<file path="config.mk">
export PLATFORM = asap7
export DESIGN_NAME = pipe_exe_stage
export DESIGN_NICKNAME = d
export VERILOG_FILES = /design/src/rtl/pipe_exe_stage_pkg.sv /design/src/rtl/pipe_exe_stage_alu.sv /design/src/rtl/pipe_exe_stage.sv
export SDC_FILE = /design/constraint.sdc
export NUM_CORES = 1
export LEC_CHECK = 0
export ABC_AREA = 1
export BUFFER_PORTS_ARGS = -buffer_cell BUFx2_ASAP7_75t_R
export CAP_MARGIN = 40
export CORE_UTILIZATION = 45
export CORNER = TC
export CTS_CLUSTER_DIAMETER = 5
export DETAILED_ROUTE_END_ITERATION = 10
export PLACE_DENSITY = 0.73
export SYNTH_ARGS = -nofsm -noshare
export SYNTH_HDL_FRONTEND = slang
export SYNTH_HIERARCHICAL = 1
export SYNTH_MINIMUM_KEEP_SIZE = 0
export SYNTH_SLANG_ARGS = --single-unit
</file>
<file path="constraint.sdc">
# times in ps, capacitances in fF
create_clock -name clock -period 760 [get_ports clock]
set_input_delay 38 -clock clock [delete_from_list [all_inputs] [get_ports clock]]
set_output_delay 38 -clock clock [all_outputs]
set_load 3 [all_outputs]
</file>
<file path="src/rtl/pipe_exe_stage_pkg.sv">
// ---------------------------------------------------------------------------
// pipe_exe_stage_pkg
// Shared CPU definitions used by the execute stage: the ALU operation codes
// and the link register number written by jal.
// ---------------------------------------------------------------------------
package pipe_exe_stage_pkg;

  // ALU operation codes. For add/sub/and/or/xor/lui the top bit is a don't
  // care. Shifts use the full 4-bit code.
  localparam logic [3:0] ALU_ADD = 4'b0000;
  localparam logic [3:0] ALU_SUB = 4'b0100;
  localparam logic [3:0] ALU_AND = 4'b0001;
  localparam logic [3:0] ALU_OR  = 4'b0101;
  localparam logic [3:0] ALU_XOR = 4'b0010;
  localparam logic [3:0] ALU_LUI = 4'b0110;
  localparam logic [3:0] ALU_SLL = 4'b0011;
  localparam logic [3:0] ALU_SRL = 4'b0111;
  localparam logic [3:0] ALU_SRA = 4'b1111;

  // Destination register of jal (return address).
  localparam logic [4:0] LINK_REG = 5'd31;

endpackage

</file>
<file path="src/rtl/pipe_exe_stage_alu.sv">
// ---------------------------------------------------------------------------
// pipe_alu
// Purely combinational ALU of the execute stage.
//   a_i    : A operand (shift amount taken from a_i[4:0] for shifts)
//   b_i    : B operand (value shifted for shifts)
//   aluc_i : operation code (see pipe_exe_stage_pkg)
//   r_o    : result; unused codes give 0
// ---------------------------------------------------------------------------
module pipe_alu
  import pipe_exe_stage_pkg::*;
#(
  parameter int WIDTH = 32
) (
  input  logic [WIDTH-1:0] a_i,
  input  logic [WIDTH-1:0] b_i,
  input  logic [3:0]       aluc_i,
  output logic [WIDTH-1:0] r_o
);

  logic        [4:0]       sh;
  logic signed [WIDTH-1:0] b_s;

  assign sh  = a_i[4:0];
  assign b_s = b_i;

  always_comb begin
    r_o = '0;
    // The low three bits select the operation; bit 3 only matters for shifts.
    case (aluc_i[2:0])
      ALU_ADD[2:0]: r_o = a_i + b_i;
      ALU_SUB[2:0]: r_o = a_i - b_i;
      ALU_AND[2:0]: r_o = a_i & b_i;
      ALU_OR[2:0]:  r_o = a_i | b_i;
      ALU_XOR[2:0]: r_o = a_i ^ b_i;
      ALU_LUI[2:0]: r_o = b_i << 16;
      ALU_SLL[2:0]: begin
        // 1011 is not a legal shift and yields 0.
        if (aluc_i == ALU_SLL) r_o = b_i << sh;
        else                   r_o = '0;
      end
      default: begin
        if (aluc_i == ALU_SRA) r_o = b_s >>> sh;
        else                   r_o = b_i >> sh;
      end
    endcase
  end

endmodule

</file>
<file path="src/rtl/pipe_exe_stage.sv">
// ---------------------------------------------------------------------------
// pipe_exe_stage
// Execute stage of the five-stage pipeline: ID/EXE register plus ALU. Also
// drives the forwarding/hazard return path back to decode.
//   clock, resetn          : clock, asynchronous active-low reset
//   wpcir                  : decode advance enable, 0 inserts a bubble
//   dwreg/dm2reg/dwmem     : decoded regfile-write / load / store controls
//   daluc/daluimm/dshift   : ALU op and operand selects
//   djal                   : jal, result = pc4+4 into r31
//   da/db/dimm/dpc4/drn    : operands, immediate, PC+4, destination
//   ewreg/em2reg/ewmem/ern : registered controls and effective destination
//   ealu                   : ALU result or link address (combinational)
//   eb                     : registered db (store data)
// ---------------------------------------------------------------------------
module pipe_exe_stage
  import pipe_exe_stage_pkg::*;
#(
  parameter int WIDTH = 32
) (
  input  logic             clock,
  input  logic             resetn,
  input  logic             wpcir,
  input  logic             dwreg,
  input  logic             dm2reg,
  input  logic             dwmem,
  input  logic [3:0]       daluc,
  input  logic             daluimm,
  input  logic             dshift,
  input  logic             djal,
  input  logic [WIDTH-1:0] da,
  input  logic [WIDTH-1:0] db,
  input  logic [WIDTH-1:0] dimm,
  input  logic [WIDTH-1:0] dpc4,
  input  logic [4:0]       drn,
  output logic             ewreg,
  output logic             em2reg,
  output logic             ewmem,
  output logic [4:0]       ern,
  output logic [WIDTH-1:0] ealu,
  output logic [WIDTH-1:0] eb
);

  logic             wreg_d,   wreg_q;
  logic             m2reg_d,  m2reg_q;
  logic             wmem_d,   wmem_q;
  logic [3:0]       aluc_d,   aluc_q;
  logic             aluimm_d, aluimm_q;
  logic             shift_d,  shift_q;
  logic             jal_d,    jal_q;
  logic [WIDTH-1:0] a_d,      a_q;
  logic [WIDTH-1:0] b_d,      b_q;
  logic [WIDTH-1:0] imm_d,    imm_q;
  logic [WIDTH-1:0] pc4_d,    pc4_q;
  logic [4:0]       rn_d,     rn_q;

  logic [WIDTH-1:0] alua, alub, alu_r;

  // A stall slot enters EXE as a bubble: every control that could write
  // state or match in forwarding is cleared. Data fields load regardless.
  always_comb begin
    wreg_d   = wpcir & dwreg;
    m2reg_d  = wpcir & dm2reg;
    wmem_d   = wpcir & dwmem;
    jal_d    = wpcir & djal;
    rn_d     = wpcir ? drn : 5'd0;
    aluc_d   = daluc;
    aluimm_d = daluimm;
    shift_d  = dshift;
    a_d      = da;
    b_d      = db;
    imm_d    = dimm;
    pc4_d    = dpc4;
  end

  // ID/EXE register
  always_ff @(posedge clock or negedge resetn) begin
    if (!resetn) begin
      wreg_q   <= 1'b0;
      m2reg_q  <= 1'b0;
      wmem_q   <= 1'b0;
      aluc_q   <= 4'd0;
      aluimm_q <= 1'b0;
      shift_q  <= 1'b0;
      jal_q    <= 1'b0;
      a_q      <= '0;
      b_q      <= '0;
      imm_q    <= '0;
      pc4_q    <= '0;
      rn_q     <= 5'd0;
    end else begin
      wreg_q   <= wreg_d;
      m2reg_q  <= m2reg_d;
      wmem_q   <= wmem_d;
      aluc_q   <= aluc_d;
      aluimm_q <= aluimm_d;
      shift_q  <= shift_d;
      jal_q    <= jal_d;
      a_q      <= a_d;
      b_q      <= b_d;
      imm_q    <= imm_d;
      pc4_q    <= pc4_d;
      rn_q     <= rn_d;
    end
  end

  // Shift instructions take the amount from the sa field of the immediate.
  assign alua = shift_q  ? {{(WIDTH-5){1'b0}}, imm_q[10:6]} : a_q;
  assign alub = aluimm_q ? imm_q : b_q;

  pipe_alu #(.WIDTH(WIDTH)) u_alu (
    .a_i    (alua),
    .b_i    (alub),
    .aluc_i (aluc_q),
    .r_o    (alu_r)
  );

  assign ealu   = jal_q ? (pc4_q + WIDTH'(4)) : alu_r;
  assign ern    = jal_q ? LINK_REG : rn_q;
  assign ewreg  = wreg_q;
  assign em2reg = m2reg_q;
  assign ewmem  = wmem_q;
  assign eb     = b_q;

endmodule

</file>
=== Yosys cells after proc, flatten, opt, wreduce, memory -nomap -nowiden ===
Cells that the tools add are included.

* Bits in writable memories: 0
* Latch bits: 0
* Input bits: 146
* Register bits after elaboration: 143
* Bits in read-only memories: 0
* Memories kept: 0
* Output and inout bits: 72
* Word-level logic and storage cells: 42

* Mux-type cells: 8
* Order comparisons: 0
* Add/sub/neg operators: 3
* Multiply operators: 0
* Reduce and logical (&&, ||, !) cells: 1
* Equal/unequal tests: 8
* Divide/modulo/power cells: 0
* Shifts and indexed selects: 3
* Bitwise logic cells: 7

{| class="wikitable"
|+ Operators with widths
! operator !! number
|-
| $pmux 32 s7 || 1
|-
| $mux 32 || 5
|-
| $add 32x3->32 const B || 1
|-
| $add 32x32->32 || 1
|-
| $and 32x32->32 || 1
|-
| $or 32x32->32 || 1
|-
| $shl 32x5->32 || 1
|-
| $shr 32x5->32 || 1
|-
| $sshr 32x5->32 || 1
|-
| $sub 32x32->32 || 1
|-
| $xor 32x32->32 || 1
|-
| $mux 5 || 2
|-
| $eq 3x3->1 const B || 3
|-
| $eq 3x2->1 const B || 2
|-
| $and 1x1->1 || 4
|-
| $eq 4x2->1 const B || 1
|-
| $eq 4x4->1 const B || 1
|-
| $eq 3x1->1 const B || 1
|-
| $logic_not 3->1 || 1
|}

=== Longest topological paths before layout ===
Gate-level depths: netlist (run 1).

* Depth after elaboration: 5
* Depth in mapped cells: 25
* Depth with buffers taken out: 22

=== Cells and area by module ===
The synthesis (run 1) kept the hierarchy.

{| class="wikitable"
|+ By module, submodules not included
! module !! times used !! cells an instance !! area an instance (µm²)
|-
| pipe_alu || 1 || 1606 || 151.122
|-
| pipe_exe_stage || 1 || 520 || 87.393
|}

=== Worst setup path before layout (run 1) ===
OpenSTA, ideal clock, no wires.

* Path type: reg2out
* Start: reg aluimm_q
* End: out ealu[30]
* Buffers on the path: 3
* Setup slack: 141.2 ps
* Arrival time: 580.8 ps
* Stages on the path, launching flop included: 25
* Cell sequence: DFFASRHQNx1 BUFx2 BUFx2 NOR2x1 AO21x1 BUFx4f NOR2x1 NAND2x1 NOR2x1 NAND2x2 OAI21x1 XOR2x2 AND2x2 NOR2x2 NOR2x2 NAND2x2 NOR2x2 INVx2 NOR2x1 NOR2x1 NAND2x1 AND2x4 OAI21x1 NOR2x1 AOI21x1

* Word-level cells in the longest chain between the ends: 5
* Elaborated cells between the ends (all ways): 13
* Those cells by class: add/sub (2); shift (3); mux (5); bitwise (3)

{| class="wikitable"
|+ RTL lines
! what !! RTL line !! RTL
|-
| start: declaration || pipe_exe_stage.sv:47 || <nowiki>logic aluimm_d, aluimm_q;</nowiki>
|-
| start signal: assignment || pipe_exe_stage.sv:95 || <nowiki>aluimm_q <= aluimm_d;</nowiki>
|-
| $mux 32 * || pipe_exe_stage.sv:108 || <nowiki>assign alub = aluimm_q ? imm_q : b_q;</nowiki>
|-
| via alub[9] || pipe_exe_stage.sv:56 || <nowiki>logic [WIDTH-1:0] alua, alub, alu_r;</nowiki>
|-
| branches (longest 2 deep; another with $sub 32x32->32) || -- ||
|-
| $pmux 32 s7 * || pipe_exe_stage_alu.sv:29 || <nowiki>case (aluc_i[2:0])</nowiki>
|-
| via alu_r[30] || pipe_exe_stage.sv:56 ||
|-
| $mux 32 * || pipe_exe_stage.sv:117 || <nowiki>assign ealu = jal_q ? (pc4_q + WIDTH'(4)) : alu_r;</nowiki>
|-
| end: declaration || pipe_exe_stage.sv:39 || <nowiki>output logic [WIDTH-1:0] ealu,</nowiki>
|}

Mark *: on every way through the listed nets, which the timed path passes.

=== Worst setup path after layout (run 1) ===
* Start: reg aluimm_q
* End: out ealu[24]

Same word-level chain as after synthesis.

==> results.sh, run 1 <==
export IMPL_syn_area_um2=239
export IMPL_power_frac_clock_pct=31.1
export IMPL_hold_worst_slack_ps=-2.09
export IMPL_slowest_delay_ps=60
export IMPL_grt_usage_pct=15.5
export IMPL_ys_ff_latch=143
export IMPL_synth_warnings=33
export IMPL_worstPathRequired_ps=722
export IMPL_ys_seq_area_share_pct=22.7
export IMPL_synth_top_area_share_pct=22.7
export IMPL_fin_util_pct=59.7
export IMPL_synth_area_leader_cell="DFFASRHQNx1"
export IMPL_vias=23675
export IMPL_ioPinCount=218
export IMPL_status="complete, but fails checks"
export IMPL_cp_slowest_cell="DFFASRHQNx1"
export IMPL_num_rows=84
export IMPL_crit_fanout=10
export IMPL_antenna_cells=0
export IMPL_maxCapViolations=0
export IMPL_p_leak_nw=235
export IMPL_grt_max_degree=76
export IMPL_gr_total_overflow=0
export IMPL_hold_viol=3
export IMPL_crit_family="compound AO/OA/AOI/OAI gates"
export IMPL_crit_arrival_ps=709
export IMPL_dieArea_um2=626
export IMPL_core_um2=521
export IMPL_wl_mm=8.15
export IMPL_post_route_min_period_ps=747
export IMPL_violations="hold timing"
export IMPL_crit_buf_inv=5
export IMPL_numCtsBuffers=17
export IMPL_synthCells=2126
export IMPL_relSlewSlack_pct=17.0
export IMPL_first_pass_iters=4
export IMPL_port_buffers=217
export IMPL_crit_chain="BUFx6f -> BUFx6f -> NOR2x1 -> AO21x2 -> NOR2x1 -> NAND2x1 -> NOR2x2 -> AOI21x1 -> NOR2x2 -> BUFx3 -> NOR2x1 -> OAI21x1 -> NAND2x2 -> INVx1 -> AO21x1 -> AOI21x1 -> OA21x2 -> NAND2x1 -> XOR2x2 -> OAI21x1 -> NOR2x1 -> AOI21x1 -> BUFx2"
export IMPL_placed_area_um2=259
export IMPL_drt_vias_per_instance=7.50
export IMPL_wl_per_cell_um=2.58
export IMPL_swShare_pct=41.9
export IMPL_ys_top_cells_by_area="DFFASRHQNx1 23%, AO21x1 11%, NOR2x1 11%"
export IMPL_grt_pass1_wl_mm=11.9
export IMPL_clkTransAtPathRegs_ps=15
export IMPL_h_tree_depth=4
export IMPL_wl_m2_mm=2.53
export IMPL_path_class="reg -> out"
export IMPL_final_layout_size_suffix_gt1_share_pct=40.7
export IMPL_pwr_share_comb_pct=48.5
export IMPL_cp_common_cell="NOR2x1"
export IMPL_fin_area_um2=311
export IMPL_synth_top_cells_by_count="295 x AO21x1, 295 x NOR2x1, 235 x INVx1"
export IMPL_route_m4_wl_mm=1.40
export IMPL_setup_viol=0
export IMPL_initialDrtViolationCount=585
export IMPL_rsz0062_at_grt="true"
export IMPL_start_kind="register"
export IMPL_p_switching_uw=396
export IMPL_m2_usage_pct=33.4
export IMPL_p_int_uw=550
export IMPL_max_freq_mhz=1340
export IMPL_start_util_pct=45.8
export IMPL_syn_area_per_cell_um2=0.112
export IMPL_seq_power_share_pct=20.5
export IMPL_endpoint_kind="output port"
export IMPL_place_congestion=0.692
export IMPL_vdd_drop_max_v=0.00170
export IMPL_die_width_um=25.0
export IMPL_clock_path_buffers=2
export IMPL_synth_ff_type="DFFASRHQNx1"
export IMPL_grt_use_m3_pct=31.4
export IMPL_maxSlewViolCount=0
export IMPL_cts_root_buf="BUFx8"
export IMPL_hpwlAfterDp_mm=5.82
export IMPL_dr_wl_m3_mm=3.94
export IMPL_async_flop_share_pct=100
export IMPL_drtAntennaViolNets=0
export IMPL_gr_usage_m4_pct=6.89
export IMPL_netlist_cell_type_count=45
export IMPL_power_density_nw_per_um2=3040
export IMPL_grt_pass1_vias=21307
export IMPL_cts_tree="built"
export IMPL_timing_final_crit_share_pct=98.3
export IMPL_dieHeight_um=25.0
export IMPL_nNetsFinal=3121
export IMPL_drc=0
export IMPL_grt_busiest_layer="M2"
export IMPL_fin_setup_tns_ps=0
export IMPL_tightestPinTransition_ps=266
export IMPL_clock_sinks=143
export IMPL_areaGrowthSynthToFinish_pct=30.3
export IMPL_hold_class="in -> async"
[logic make-up after synthesis]
family | after synthesis | synth area share [%]
other | 1 | 0.0183
and+or+nand+nor | 852 | 33.6
DFF | 143 | 22.7
adders and majority gates | 3 | 0.196
buffers and inverters | 368 | 8.58
AOI/OAI and AO/OA | 714 | 31.8
xor gates and xnor gates | 45 | 3.04
[cell type report]
class / instances / area [µm²]
repair buffers: 815 / 61.2
multi-input cells: 1614 / 165
flip-flops and latches: 143 / 54.2
fillers: 2498 / 210
clock inverters: 13 / 2.65
tie cells: 143 / 6.25
well taps: 168 / 4.90
inverters: 240 / 10.7
clock buffers: 19 / 5.69
[metal layers]
| metal | vias up | share of wire (%) |
|---|---|---|
| M1 | 8593 | - |
| M2 | 12537 | 31 |
| M3 | 2313 | 48 |
| M4 | 210 | 17 |
| M5 | 16 | 3.0 |
| M6 | 6 | 0.16 |
| M7 | - | 0.27 |
[sequential cells by signal (all words and copies together), names as in the netlist, 4 cells and up]
signal	count
eb	32
pc4_q	32
a_q	32
imm_q	32
aluc_q	4
rn_q	5
[metrics by stage]
stage	hold WS (ps)	worst slack, ps	std cells	power [mW]
floorplan	16.8	141	2268	0.518
global placement	43.4	67.0	2563	0.586
detailed placement	43.5	55.7	2563	0.589
finish	-2.09	13.2	3155	0.946
global route	0.0712	-5.54	3155	0.970
CTS	0.0612	0.131	3118	0.926
[cells in the final DEF, fill, tap and decap left out, types with 4 or more instances in the layout]
cell         count
BUFx2          735
NOR2x1         289
AO21x1         277
INVx1          225
NAND2x1        201
AND2x2         162
DFFASRHQNx1    143
TIEHIx1        143
AOI21x1        136
OAI21x1        130
BUFx3           68
OA21x2          55
OR3x1           46
XOR2x2          37
NAND3x1         36
AND3x1          35
AO22x1          30
OA211x2         21
NAND2x2         20
AO21x2          19
NOR2x2          19
BUFx16f         16
INVx2           15
NOR3x1          12
AO221x1         12
AND4x1          12
AO32x1          10
AOI22x1         10
BUFx6f           7
XNOR2x2          6
OR4x1            6
AOI211x1         5
AOI221x1         5
AND5x1           5
OR2x2            4
[repair_timing]
action / 4_1_cts / 5_1_grt
setup endpoints to repair: 15 / 14
setup buffers: 7 / 32
pin swaps: 9 / 28
hold buffers: 516 / 2
hold endpoints to repair: 210 / 9
cloned: 0 / 3
gates resized for setup: 27 / 25
[power by group through the flow]
stage          registers [mW]  clock network (mW)  logic (mW)
4_1_cts                 0.193               0.295       0.439
2_1_floorplan           0.195                   0       0.322
5_1_grt                 0.194               0.303       0.473
3_3_place_gp            0.196                   0       0.390
6_report                0.194               0.294       0.458
3_5_place_dp            0.196                   0       0.393
[worst max-delay path by stage]
stage                        start       end  slack [ps]  cells past startpoint
after global routing      aluimm_q  ealu[24]          -6                     23
after floorplan           aluimm_q  ealu[30]         141                     24
after global placement    aluimm_q  ealu[30]          67                     25
after CTS                 aluimm_q  ealu[30]         0.1                     24
after detailed placement  aluimm_q  ealu[30]          56                     23
final                     aluimm_q  ealu[24]          13                     23
Note: power is estimated with default switching activity, not from simulation.
==> inputs of run 2 (changes only) <==
- RECOVER_POWER: unset -> 100
- SETUP_SLACK_MARGIN: unset -> 30.0
==> run 2 against run 1 <==
The flow finishes with violations (slew limit). Non-clock buffer count increased by 68. Clock power about the same. Combinational power increased by 4.8%. Largest cell class unchanged. Wire length increased by 0.90%. Global-route usage increased by 0.20 points. Sequential share of layout area decreased by 0.48 points. Sequential power about the same. Critical endpoint is now ealu[31]. Hold slack improved by 6.9 ps.
==> results.sh, run 2 (same netlist as run 1, synthesis figures left out) <==
export IMPL_post_route_min_period_ps=728
export IMPL_endpoint_kind="output port"
export IMPL_final_cell_mix="735 x BUFx2, 273 x NOR2x1, 269 x AO21x1"
export IMPL_numCtsBuffers=17
export IMPL_timing_final_crit_share_pct=95.8
export IMPL_crit_family="simple AND/OR/NAND/NOR gates"
export IMPL_crit_buf_inv=3
export IMPL_antenna_cells=0
export IMPL_power_density_nw_per_um2=3030
export IMPL_final_common_cell="BUFx2"
export IMPL_fin_setup_tns_ps=0
export IMPL_h_tree_depth=4
export IMPL_dieHeight_um=25.0
export IMPL_drtAntennaViolNets=0
export IMPL_final_layout_size_suffix_gt1_share_pct=43.3
export IMPL_crit_cells=24
export IMPL_cts_tree="built"
export IMPL_path_class="reg -> out"
export IMPL_relSlewSlack_pct=-1.33
export IMPL_fin_cells=3223
export IMPL_hpwlAfterDp_mm=5.82
export IMPL_ioPinCount=218
export IMPL_critical_path_endpoint="ealu[31]"
export IMPL_drc=0
export IMPL_nNetsFinal=3189
export IMPL_grt_max_degree=76
export IMPL_initialDrtViolationCount=550
export IMPL_cts_root_buf="BUFx8"
export IMPL_violations="slew limit"
export IMPL_dieArea_um2=626
export IMPL_crit_arrival_ps=690
export IMPL_port_buffers=217
export IMPL_max_freq_mhz=1370
export IMPL_wl_mm=8.22
export IMPL_grt_pass1_vias=21673
export IMPL_hold_worst_slack_ps=4.77
export IMPL_hold_viol=0
export IMPL_crit_chain="BUFx6f -> BUFx12f -> NOR2x1 -> AO21x2 -> NOR2x2 -> NAND2x1 -> NOR2x1 -> AOI21x1 -> NOR2x1 -> NAND2x2 -> NAND2x1 -> AOI21x1 -> NOR2x1 -> NAND2x1 -> NOR2x1 -> NAND2x1 -> NOR2x1 -> NOR2x1 -> AOI21x1 -> OAI21x1 -> AOI21x1 -> NAND2x1 -> NAND2x1 -> BUFx3"
export IMPL_grt_pass1_wl_mm=12.1
export IMPL_maxCapViolations=0
export IMPL_crit_start="aluimm_q"
export IMPL_start_util_pct=45.8
export IMPL_holdCritStartpoint="dpc4[12]"
export IMPL_crit_fanout=11
export IMPL_worstPathRequired_ps=722
export IMPL_vias=23923
export IMPL_clock_sinks=143
export IMPL_rsz0062_at_grt="true"
export IMPL_wl_per_cell_um=2.55
export IMPL_p_leak_nw=247
export IMPL_clock_path_buffers=2
export IMPL_drt_vias_per_instance=7.42
export IMPL_gr_total_overflow=0
export IMPL_hold_class="in -> reg"
export IMPL_cp_common_cell="NOR2x1"
export IMPL_swShare_pct=41.6
export IMPL_first_pass_iters=5
export IMPL_pwr_share_comb_pct=49.7
export IMPL_seq_power_share_pct=20.1
export IMPL_grt_usage_pct=15.7
export IMPL_p_int_uw=564
export IMPL_tightestPinTransition_ps=324
export IMPL_setup_viol=0
export IMPL_place_congestion=0.692
export IMPL_maxSlewViolCount=17
export IMPL_power_frac_clock_pct=30.3
export IMPL_areaGrowthSynthToFinish_pct=34.0
export IMPL_slowest_delay_ps=61
export IMPL_p_switching_uw=402
export IMPL_core_um2=521
export IMPL_start_kind="register"
export IMPL_num_rows=84
export IMPL_status="complete, but fails checks"
export IMPL_vdd_drop_max_v=0.00182
export IMPL_clkTransAtPathRegs_ps=14
export IMPL_die_width_um=25.0
export IMPL_place_inst=2563
export IMPL_cp_slowest_cell="DFFASRHQNx1"
run 2: worst min-delay path, delay by kind of cell:
family | cells | cell delay, ps
buffers and inverters | 4 | 66
run 2: power groups by stage:
stage                     logic, mW  registers [mW]  clock network [mW]
final                         0.480           0.194               0.293
after global routing          0.495           0.194               0.303
after CTS                     0.453           0.193               0.295
after detailed placement      0.393           0.196                   0
after global placement        0.390           0.196                   0
after floorplan               0.322           0.195                   0
run 2: cell type report:
class	count	area, µm²
inverters	240	10.7
flip-flops and latches	143	54.2
well taps	168	4.90
repair buffers	883	67.9
clock buffers	19	5.69
multi-input cells	1614	167
tie cells	143	6.25
clock inverters	13	2.65
fillers	2470	201
run 2: through the flow:
step	worst slack, ps	util (%)	cell area [µm²]	power [mW]
5_1_grt	13.4	61.4	320	0.992
2_1_floorplan	141	-	245	0.518
3_3_place_gp	67.0	49.8	259	0.586
4_1_cts	30.0	60.2	313	0.941
6_report	31.7	61.4	320	0.967
3_5_place_dp	55.7	49.8	259	0.589
run 2: worst min path at each step:
stage / depth (start not counted) / end
floorplan: 0 / a_q[0]
global placement: 1 / eb[15]
detailed placement: 1 / eb[13]
CTS: 2 / eb[31]
global route: 4 / pc4_q[1]
finish: 4 / pc4_q[12]
run 2: repair_timing:
item / in CTS / in global routing
cloned: 2 / 2
hold buffers: 516 / 2
pin swaps: 54 / 77
endpoints found under the hold margin: 210 / 8
setup endpoints to repair: 21 / 15
resized for setup: 75 / 42
setup buffers: 60 / 46
run 2: metal layers:
metal  global-route usage (%)  routed length, µm  vias up  share of wire, %
M5                       4.28                301       16               3.7
M1                          -                  -     8726                 -
M7                      0.253                 18        -              0.22
M6                     0.0101                  7        8             0.085
M3                       31.7               3950     2281                48
M4                       6.83               1380      255                17
M2                       33.8               2560    12637                31
==> inputs of run 3 (changes only) <==
--- a/config.mk
+++ b/config.mk
@@ -9,9 +9,11 @@
 export BUFFER_PORTS_ARGS = -buffer_cell BUFx2_ASAP7_75t_R
 export CAP_MARGIN = 40
+export CELL_PAD_IN_SITES_DETAIL_PLACEMENT = 0
+export CELL_PAD_IN_SITES_GLOBAL_PLACEMENT = 1
 export CORE_UTILIZATION = 45
 export CORNER = TC
 export CTS_CLUSTER_DIAMETER = 5
 export DETAILED_ROUTE_END_ITERATION = 10
-export PLACE_DENSITY = 0.73
+export PLACE_DENSITY = 0.88
 export RECOVER_POWER = 100
 export SETUP_SLACK_MARGIN = 30.0
==> constraint.sdc (replaced) <==
# times in ps, capacitances in fF
create_clock -name clock -period 760 [get_ports clock]
set_input_delay 114 -clock clock [delete_from_list [all_inputs] [get_ports clock]]
set_output_delay 114 -clock clock [all_outputs]
set_load 3 [all_outputs]
==> run 3 against run 2 <==
The flow finishes with violations (slew limit, setup timing). Non-clock buffer count fell by 473. Fmax fell by 8.0%. Clock power fell by 4%. Die area did not move. Clock-buffer cell count fell by 2. Highest routed layer is now M5.
==> results.sh, run 3 (same netlist as run 1, synthesis figures left out) <==
export IMPL_status="complete, but fails checks"
export IMPL_violations="slew limit, setup timing"
export IMPL_max_freq_mhz=1260
export IMPL_die_width_um=25.0
export IMPL_cts_tree="built"
export IMPL_clock_sinks=143
export IMPL_nNetsFinal=2716
export IMPL_p_total_uw=925
export IMPL_relSlewSlack_pct=-28.4
export IMPL_fin_ws_ps=-31.5
export IMPL_hold_viol=0
export IMPL_maxCapViolations=0
export IMPL_holdCritStartpoint="db[6]"
export IMPL_filler_cell_count=2753
export IMPL_dieHeight_um=25.0
export IMPL_setup_viol=20
export IMPL_gr_total_overflow=0
export IMPL_wl_per_cell_um=2.74
export IMPL_worstPathRequired_ps=646
export IMPL_final_layout_size_suffix_gt1_share_pct=34.3
export IMPL_grt_max_degree=83
export IMPL_port_buffers=217
export IMPL_hold_buffers=0
export IMPL_crit_start="aluimm_q"
export IMPL_drc=0
export IMPL_num_rows=84
export IMPL_rsz0062_at_grt="true"
export IMPL_initialDrtViolationCount=423
export IMPL_endpoint_kind="output port"
export IMPL_p_leak_nw=222
export IMPL_hold_depth=1
export IMPL_power_density_nw_per_um2=3220
export IMPL_vdd_drop_max_v=0.00129
export IMPL_placed_area_um2=262
export IMPL_first_pass_iters=5
export IMPL_crit_arrival_ps=678
export IMPL_h_tree_depth=4
export IMPL_vias=21233
export IMPL_grt_pass1_vias=18825
export IMPL_dieArea_um2=626
export IMPL_fin_util_pct=55.2
export IMPL_min_to="eb[6]"
export IMPL_tightestPinTransition_ps=411
export IMPL_place_congestion=0.678
export IMPL_path_class="reg -> out"
export IMPL_drtAntennaViolNets=0
export IMPL_numCtsBuffers=17
export IMPL_wl_mm=7.53
export IMPL_hold_class="in -> reg"
export IMPL_start_util_pct=45.8
export IMPL_clock_path_buffers=2
export IMPL_antenna_cells=0
export IMPL_grt_pass1_wl_mm=10.8
export IMPL_ioPinCount=218
export IMPL_post_route_min_period_ps=792
export IMPL_clkTransAtPathRegs_ps=16
export IMPL_core_um2=521
export IMPL_final_common_cell="NOR2x1"
export IMPL_final_cell_mix="266 x NOR2x1, 264 x AO21x1, 207 x INVx1"
export IMPL_areaGrowthSynthToFinish_pct=20.5
export IMPL_crit_fanout=6
export IMPL_fin_area_um2=288
export IMPL_drt_vias_per_instance=7.72
export IMPL_maxSlewViolCount=83
export IMPL_grt_usage_pct=14.3
export IMPL_hpwlAfterDp_mm=5.98
export IMPL_pre_cts_slack_ps=20.0
export IMPL_hold_worst_slack_ps=8.89
export IMPL_timing_final_crit_share_pct=104
export IMPL_cts_root_buf="BUFx8"
export IMPL_start_kind="register"
-- run 3: changes by cell type in the layout (fill, tap and decap cells not counted), moves of 6 or more --
cell	previous run	this run
INVx2	16	28
NAND2x2	33	39
NAND2x1	188	182
BUFx2	735	196
BUFx6f	13	30
INVx1	224	207
NOR2x1	273	266
NOR2x2	35	42
BUFx3	127	178
-- run 3: final cells by class --
class / count / area, µm² / share of cell area [%]
Multi-Input combinational cell: 1614 / 168 / 58.6
Sequential cell: 143 / 54.2 / 18.9
Timing Repair Buffer: 410 / 35.4 / 12.3
Inverter: 240 / 11.1 / 3.85
Tie cell: 143 / 6.25 / 2.18
Clock buffer: 17 / 5.31 / 1.85
Tap cell: 168 / 4.90 / 1.70
Clock inverter: 14 / 1.95 / 0.680
-- run 3: how the worst max path moves through the flow --
stage                to  slack, ps  cells after the start
5_1_grt        ealu[30]        -50                     26
6_report       ealu[25]        -32                     23
3_5_place_dp   ealu[27]         20                     24
4_1_cts        ealu[20]        -30                     23
2_1_floorplan  ealu[30]         65                     24
3_3_place_gp   ealu[27]         22                     24
-- run 3: repair_timing --
action / in CTS / in global routing
setup buffers: 90 / 37
endpoints found under the hold margin: 0 / 0
endpoints found under the setup margin: 31 / 30
cloned: 5 / 0
pin swaps: 104 / 82
resized for setup: 151 / 31
-- run 3: where the power goes --
part / leakage (nW) / internal, mW / switching [mW] / total (mW)
clock: 10.4 / 0.163 / 0.117 / 0.280
combinational: 186 / 0.187 / 0.264 / 0.451
sequential: 25.6 / 0.186 / 0.00759 / 0.193
-- run 3: routing by layer --
metal | vias to the layer above | wire, µm | track usage (%)
M4 | 176 | 1200 | 6.37
M3 | 1899 | 3630 | 28.8
M2 | 11377 | 2470 | 31.6
M1 | 7781 | - | -
M6 | 0 | 0 | 0
M7 | - | 0 | 0.0451
M5 | 0 | 228 | 3.18
-- run 3: worst max-delay path, cell delays in order, from the launching register on --
cell,delay [ps]
DFFASRHQNx1,58
BUFx6f,25
BUFx12f,20
NOR2x2,10
AO21x2,32
NOR2x2,21
NAND2x2,18
BUFx6f,24
NOR3x2,17
AOI21x1,26
BUFx3,30
OAI21x1,25
AND3x2,40
OAI21x1,15
BUFx3,25
OAI21x1,17
BUFx3,22
AOI21x1,10
OAI21x1,11
XOR2x2,32
OAI21x1,17
NOR2x1,23
AOI21x1,21
BUFx3,26
-- run 3: through the flow --
step	TNS, ps	cells
after floorplan	0	2268
after global placement	0	2586
after detailed placement	0	2586
after CTS	-395	2712
after global routing	-860	2749
final	-455	2749
